### config.mk
export PLATFORM = ihp-sg13g2
export DESIGN_NAME = cipher_stream_ctrl
export DESIGN_NICKNAME = d
export VERILOG_FILES = /design/src/rtl/cipher_stream_ctrl.sv
export SDC_FILE = /design/constraint.sdc
export NUM_CORES = 1
export LEC_CHECK = 0
export BUFFER_PORTS_ARGS = -buffer_cell sg13g2_buf_4
export CAP_MARGIN = 20
export CORE_AREA = 20 20 159 162
export CTS_BUF_LIST = sg13g2_buf_8
export DETAILED_ROUTE_END_ITERATION = 6
export DIE_AREA = 0 0 179 182
export PLACE_DENSITY_LB_ADDON = 0.15
export RECOVER_POWER = 100
export SLEW_MARGIN = 10
export SYNTH_ARGS = -nofsm -noshare
export SYNTH_HDL_FRONTEND = slang
export SYNTH_SLANG_ARGS = --single-unit
### constraint.sdc
create_clock -name clk -period 4.6 [get_ports clk]
set_input_delay 1.38 -clock clk [delete_from_list [all_inputs] [get_ports clk]]
set_output_delay 1.38 -clock clk [all_outputs]
set_load 0.005 [all_outputs]
### src/rtl/cipher_stream_ctrl.sv
// Vigenere-style byte stream cipher: a key table of SEC_LEN ASCII letters
// shifts letter bytes of a message forward (encrypt) or back (decrypt).
// One input byte per cycle, one registered output stage, valid/ready on both
// sides, and a done pulse after the last output byte leaves.

// Per-byte transform: key byte -> shift, then rotate a letter within its case.
module cipher_byte_xform (
  input  logic [7:0] c,
  input  logic [7:0] k,
  input  logic       dec,
  output logic [7:0] y,
  output logic       is_alpha
);
  logic       c_up, c_lo, k_up, k_lo;
  logic [4:0] s, off;
  logic [5:0] sum;
  logic [7:0] base;

  assign c_up     = (c >= 8'h41) && (c <= 8'h5a);
  assign c_lo     = (c >= 8'h61) && (c <= 8'h7a);
  assign k_up     = (k >= 8'h41) && (k <= 8'h5a);
  assign k_lo     = (k >= 8'h61) && (k <= 8'h7a);
  assign is_alpha = c_up || c_lo;

  // Shift amount, rotation within 0..25, and the re-based result byte.
  always_comb begin
    s    = 5'd0;
    base = 8'h61;
    off  = 5'd0;
    sum  = 6'd0;
    y    = c;
    if (k_up)      s = 5'(k - 8'h41);
    else if (k_lo) s = 5'(k - 8'h61);
    if (c_up) base = 8'h41;
    off = 5'(c - base);
    // operands stay below 52, so a single conditional subtract wraps them
    if (dec) sum = {1'b0, off} + 6'd26 - {1'b0, s};
    else     sum = {1'b0, off} + {1'b0, s};
    if (sum >= 6'd26) sum = sum - 6'd26;
    if (is_alpha) y = base + {3'b000, sum[4:0]};
  end
endmodule

module cipher_stream_ctrl #(
  parameter  int SEC_LEN = 3,
  parameter  int LEN_W   = 8,
  localparam int AW      = (SEC_LEN > 1) ? $clog2(SEC_LEN) : 1
) (
  input  logic             clk,
  input  logic             rst,
  input  logic             mode,
  input  logic             start,
  input  logic [LEN_W-1:0] msg_len,
  input  logic             key_we,
  input  logic [AW-1:0]    key_addr,
  input  logic [7:0]       key_data,
  input  logic             in_valid,
  input  logic [7:0]       in_data,
  output logic             in_ready,
  output logic             out_valid,
  output logic [7:0]       out_data,
  input  logic             out_ready,
  output logic             busy,
  output logic             done
);
  typedef enum logic [1:0] {S_IDLE, S_RUN, S_DRAIN, S_DONE} state_t;

  state_t                      state_q, state_d;
  logic                        mode_q;
  logic [LEN_W-1:0]            len_q, cnt_q;
  logic [AW-1:0]               key_idx_q;
  logic [SEC_LEN-1:0][7:0]     key_mem;
  logic [7:0]                  cur_key, xf_byte;
  logic                        xf_alpha;
  logic                        in_xfer, out_xfer, last_in, accept;

  assign in_ready = (state_q == S_RUN) && (!out_valid || out_ready);
  assign in_xfer  = in_valid && in_ready;
  assign out_xfer = out_valid && out_ready;
  assign last_in  = (cnt_q == len_q - LEN_W'(1));
  assign accept   = (state_q == S_IDLE) && start;

  // Select the key byte in use; a mux loop keeps SEC_LEN=1 index-width clean.
  always_comb begin
    cur_key = 8'h41;
    for (int i = 0; i < SEC_LEN; i++)
      if (key_idx_q == AW'(i)) cur_key = key_mem[i];
  end

  cipher_byte_xform u_xf (
    .c        (in_data),
    .k        (cur_key),
    .dec      (mode_q),
    .y        (xf_byte),
    .is_alpha (xf_alpha)
  );

  // State register.
  always_ff @(posedge clk) begin
    if (rst) state_q <= S_IDLE;
    else     state_q <= state_d;
  end

  // Next-state and status outputs.
  always_comb begin
    state_d = state_q;
    busy    = 1'b0;
    done    = 1'b0;
    case (state_q)
      S_IDLE: begin
        if (start) state_d = (msg_len == '0) ? S_DONE : S_RUN;
      end
      S_RUN: begin
        busy = 1'b1;
        if (in_xfer && last_in) state_d = S_DRAIN;
      end
      S_DRAIN: begin
        busy = 1'b1;
        if (out_xfer) state_d = S_DONE;
      end
      S_DONE: begin
        done    = 1'b1;
        state_d = S_IDLE;
      end
      default: state_d = S_IDLE;
    endcase
  end

  // Message context: mode/length latch, byte count, key index.
  always_ff @(posedge clk) begin
    if (rst) begin
      mode_q    <= 1'b0;
      len_q     <= '0;
      cnt_q     <= '0;
      key_idx_q <= '0;
    end else if (accept && (msg_len != '0)) begin
      mode_q    <= mode;
      len_q     <= msg_len;
      cnt_q     <= '0;
      key_idx_q <= '0;
    end else if (in_xfer) begin
      cnt_q <= cnt_q + LEN_W'(1);
      // only letters consume a key byte
      if (xf_alpha)
        key_idx_q <= (key_idx_q == AW'(SEC_LEN - 1)) ? '0 : key_idx_q + AW'(1);
    end
  end

  // Key table: written only while idle; out-of-range addresses match nothing.
  always_ff @(posedge clk) begin
    if (rst) begin
      for (int i = 0; i < SEC_LEN; i++) key_mem[i] <= 8'h41;
    end else if ((state_q == S_IDLE) && key_we) begin
      for (int i = 0; i < SEC_LEN; i++)
        if (key_addr == AW'(i)) key_mem[i] <= key_data;
    end
  end

  // Output register: loads on input transfer, empties on output transfer.
  always_ff @(posedge clk) begin
    if (rst) begin
      out_valid <= 1'b0;
      out_data  <= 8'h00;
    end else if (in_xfer) begin
      out_valid <= 1'b1;
      out_data  <= xf_byte;
    end else if (out_xfer) begin
      out_valid <= 1'b0;
    end
  end
endmodule

==> flow_summary.ini <==
[final_layout]
n_antenna_cell = 0
multi_input_area_mm2 = 0.00450
final_common_cell = nor2_1
area_growth_pct = 12.8
final_cells = 632
finalNetCount = 662
regArea_mm2 = 0.00250
final_layout_size_suffix_gt1_share_pct = 6.96
fillers = 1207
layout_common_cells = nor2_1 (54), nand2_1 (53), dfrbpq_1 (51), tiehi (51), a21oi_1 (41)

[sta]
whs_ps = 295
drv_slew = 0
rsz0062_at_grt = false
worstMarginPinSlew_ps = 626
setup_viol = 0
slew_headroom_pct = 75.0
min_period_ps = 3660
fin_skew_ps = 3.39
final-hold-violation-count = 0
post-route-period-util_pct = 79.5
max_freq_ghz = 0.273
tns_ps = 0
drv_fanout = 0

[clocking]
htree_num_levels = 3
cts_buffers = 9
hold_buffers = 0
ctsLongestPathBuffers = 2
clk_latency_ps = 180
cts-root-buf = buf_8
cts_setup_buffers = 0
tritoncts = done
post_cts_resize_count = 0
clkSinkCount = 51
cts.reportedPaths.clkPinSlew_ps = 30

[critical_path]
worstPathMaxFanout = 8
startpoint_type = input pin
cp.arrival_ps = 3710
required_ps = 4650
worstSetupEndpointType = flip-flop
crit_type = input pin to flip-flop

[route]
dr.pass1.iters = 4
detail-route-antenna-nets = 0
avgRoutedWirePerCell_um = 23.5
wl_mm = 14.8
wl_metal3_mm = 6.78
vias_per_cell = 6.14
wl_metal2_mm = 7.70
drt_iter0_markers = 174
wl_metal4_um = 362
drc = 0
topRoutingLayerUsed = Metal4
vias = 3881

[global_routing]
grt_pass1_wl_mm = 24.2
grt-ovfl-total = 0
antenna_found_initial = 0
grt_max_degree = 9
grt_usage_pct = 6.30
grt_pass1_vias = 3930

[synth]
synth-seq-cells = 51
synth_warnings = 1
ys_seq_area_share_pct = 33.3
syn_area_mm2 = 0.00751
syn_area_per_cell_um2 = 14.0
syn-instance-count = 536
synth-main-ff-cell = dfrbpq_1
synth.distinct_cells = 37

[placed_design]
dp.final_hpwl_mm = 12.0
post-place-cells = 618
io_buffers = 43
gp_congestion = 0.523

[power_and_ir_drop]
vdd_drop_max_v = 0.000930
p_leak_uw = 0.678
p_per_area_mw_per_mm2 = 126
power.total_uw = 1070

[die]
die_h_um = 182
die_area_mm2 = 0.0326
die_w_um = 179
io_pins = 45
nWellTaps = 0
rows = 36
coreArea_mm2 = 0.0189
initial_core_util_pct = 39.8

[outcome]
status = finished clean

[min_path]
hp-class = flip-flop to flip-flop

[flow_run]
cap_violations = 0
-- layout make-up --
cell class | count | share of cell area, %
clock inverters | 5 | 0.321
tie cells | 51 | 4.37
flip-flops and latches | 51 | 29.5
multi-input cells | 432 | 53.1
inverters | 15 | 0.964
clock buffers | 9 | 2.51
repair buffers | 69 | 9.25
-- metal layers --
layer	GRT usage [%]	vias to the layer above
Metal3	10.5	75
Metal5	0	-
Metal2	15.1	1753
Metal4	0	0
Metal1	-	2053
-- synthesized netlist by cell type, drive strengths merged (4+ instances only) --
cell | instances | area (um^2)
a21o | 11 | 140
a21oi | 42 | 397
a221oi | 14 | 203
a22oi | 20 | 217
and2 | 14 | 127
and3 | 4 | 50.8
and4 | 6 | 87.1
buf | 37 | 410
dfrbpq | 51 | 2500
inv | 15 | 81.6
mux2 | 31 | 562
nand2 | 54 | 396
nand2b | 13 | 118
nand3 | 13 | 118
nand4 | 5 | 54.4
nor2 | 57 | 425
nor2b | 26 | 240
nor3 | 21 | 205
nor4 | 14 | 185
o21ai | 34 | 308
or2 | 14 | 127
xnor2 | 22 | 319
xor2 | 8 | 116
-- worst max-delay path, cell delays in order --
cell      delay, ps
buf_1           110
buf_1           210
inv_1           170
xnor2_1         290
nor2_1           80
mux2_1          140
nor3_1          190
a22oi_1         120
nor3_1          170
nand2_1         110
a221oi_1        290
o21ai_1         130
nand3b_1         70
mux2_1          170
a21oi_1          70
-- worst paths after layout --
kind / startpoint / to / slack (ps) / cells after the start
min reg2reg: out_data[5] / out_data[5] / 300 / 2
min: out_data[5] / out_data[5] / 300 / 2
max: in_data[2] / out_data[2] / 940 / 15
max reg2reg: key_idx_q[1] / out_data[2] / 1010 / 14
-- where the power goes --
| part | internal [uW] | switching [uW] | total (uW) |
|---|---|---|---|
| clock network | 147 | 109 | 257 |
| logic | 85.9 | 102 | 188 |
| registers | 617 | 9.04 | 626 |
-- state kept, by name, indices dropped and copies added (netlist names) --
signal and cells:
out_valid 1, mode_q 1, key_mem 21, out_data 8, len_q 8, state_q 2
key_idx_q 2, cnt_q 8
-- kinds of logic (layout without fill, tap and decap cells) --
kind of cell           after synthesis  after routing  synth area share [%]
multiplexers                        31             31                  7.49
buffers and inverters               52             98                  6.54
other                                1             51                0.0966
AO/OA/AOI/OAI                      121            121                  16.8
flip-flops                          51             51                  33.3
AND/OR/NAND/NOR                    250            250                  30.0
XOR/XNOR                            30             30                  5.80
-- through the flow --
| step | cell area [um^2] | setup WS, ps | utilization, % |
|---|---|---|---|
| floorplan | 7880 | 1200 | - |
| global placement | 8280 | 853 | 43.9 |
| detailed placement | 8280 | 839 | 43.9 |
| CTS | 8520 | 1020 | 45.1 |
| global route | 8470 | 656 | 44.9 |
| finish | 8470 | 943 | 44.9 |
Power figures use the tool's default switching activity.
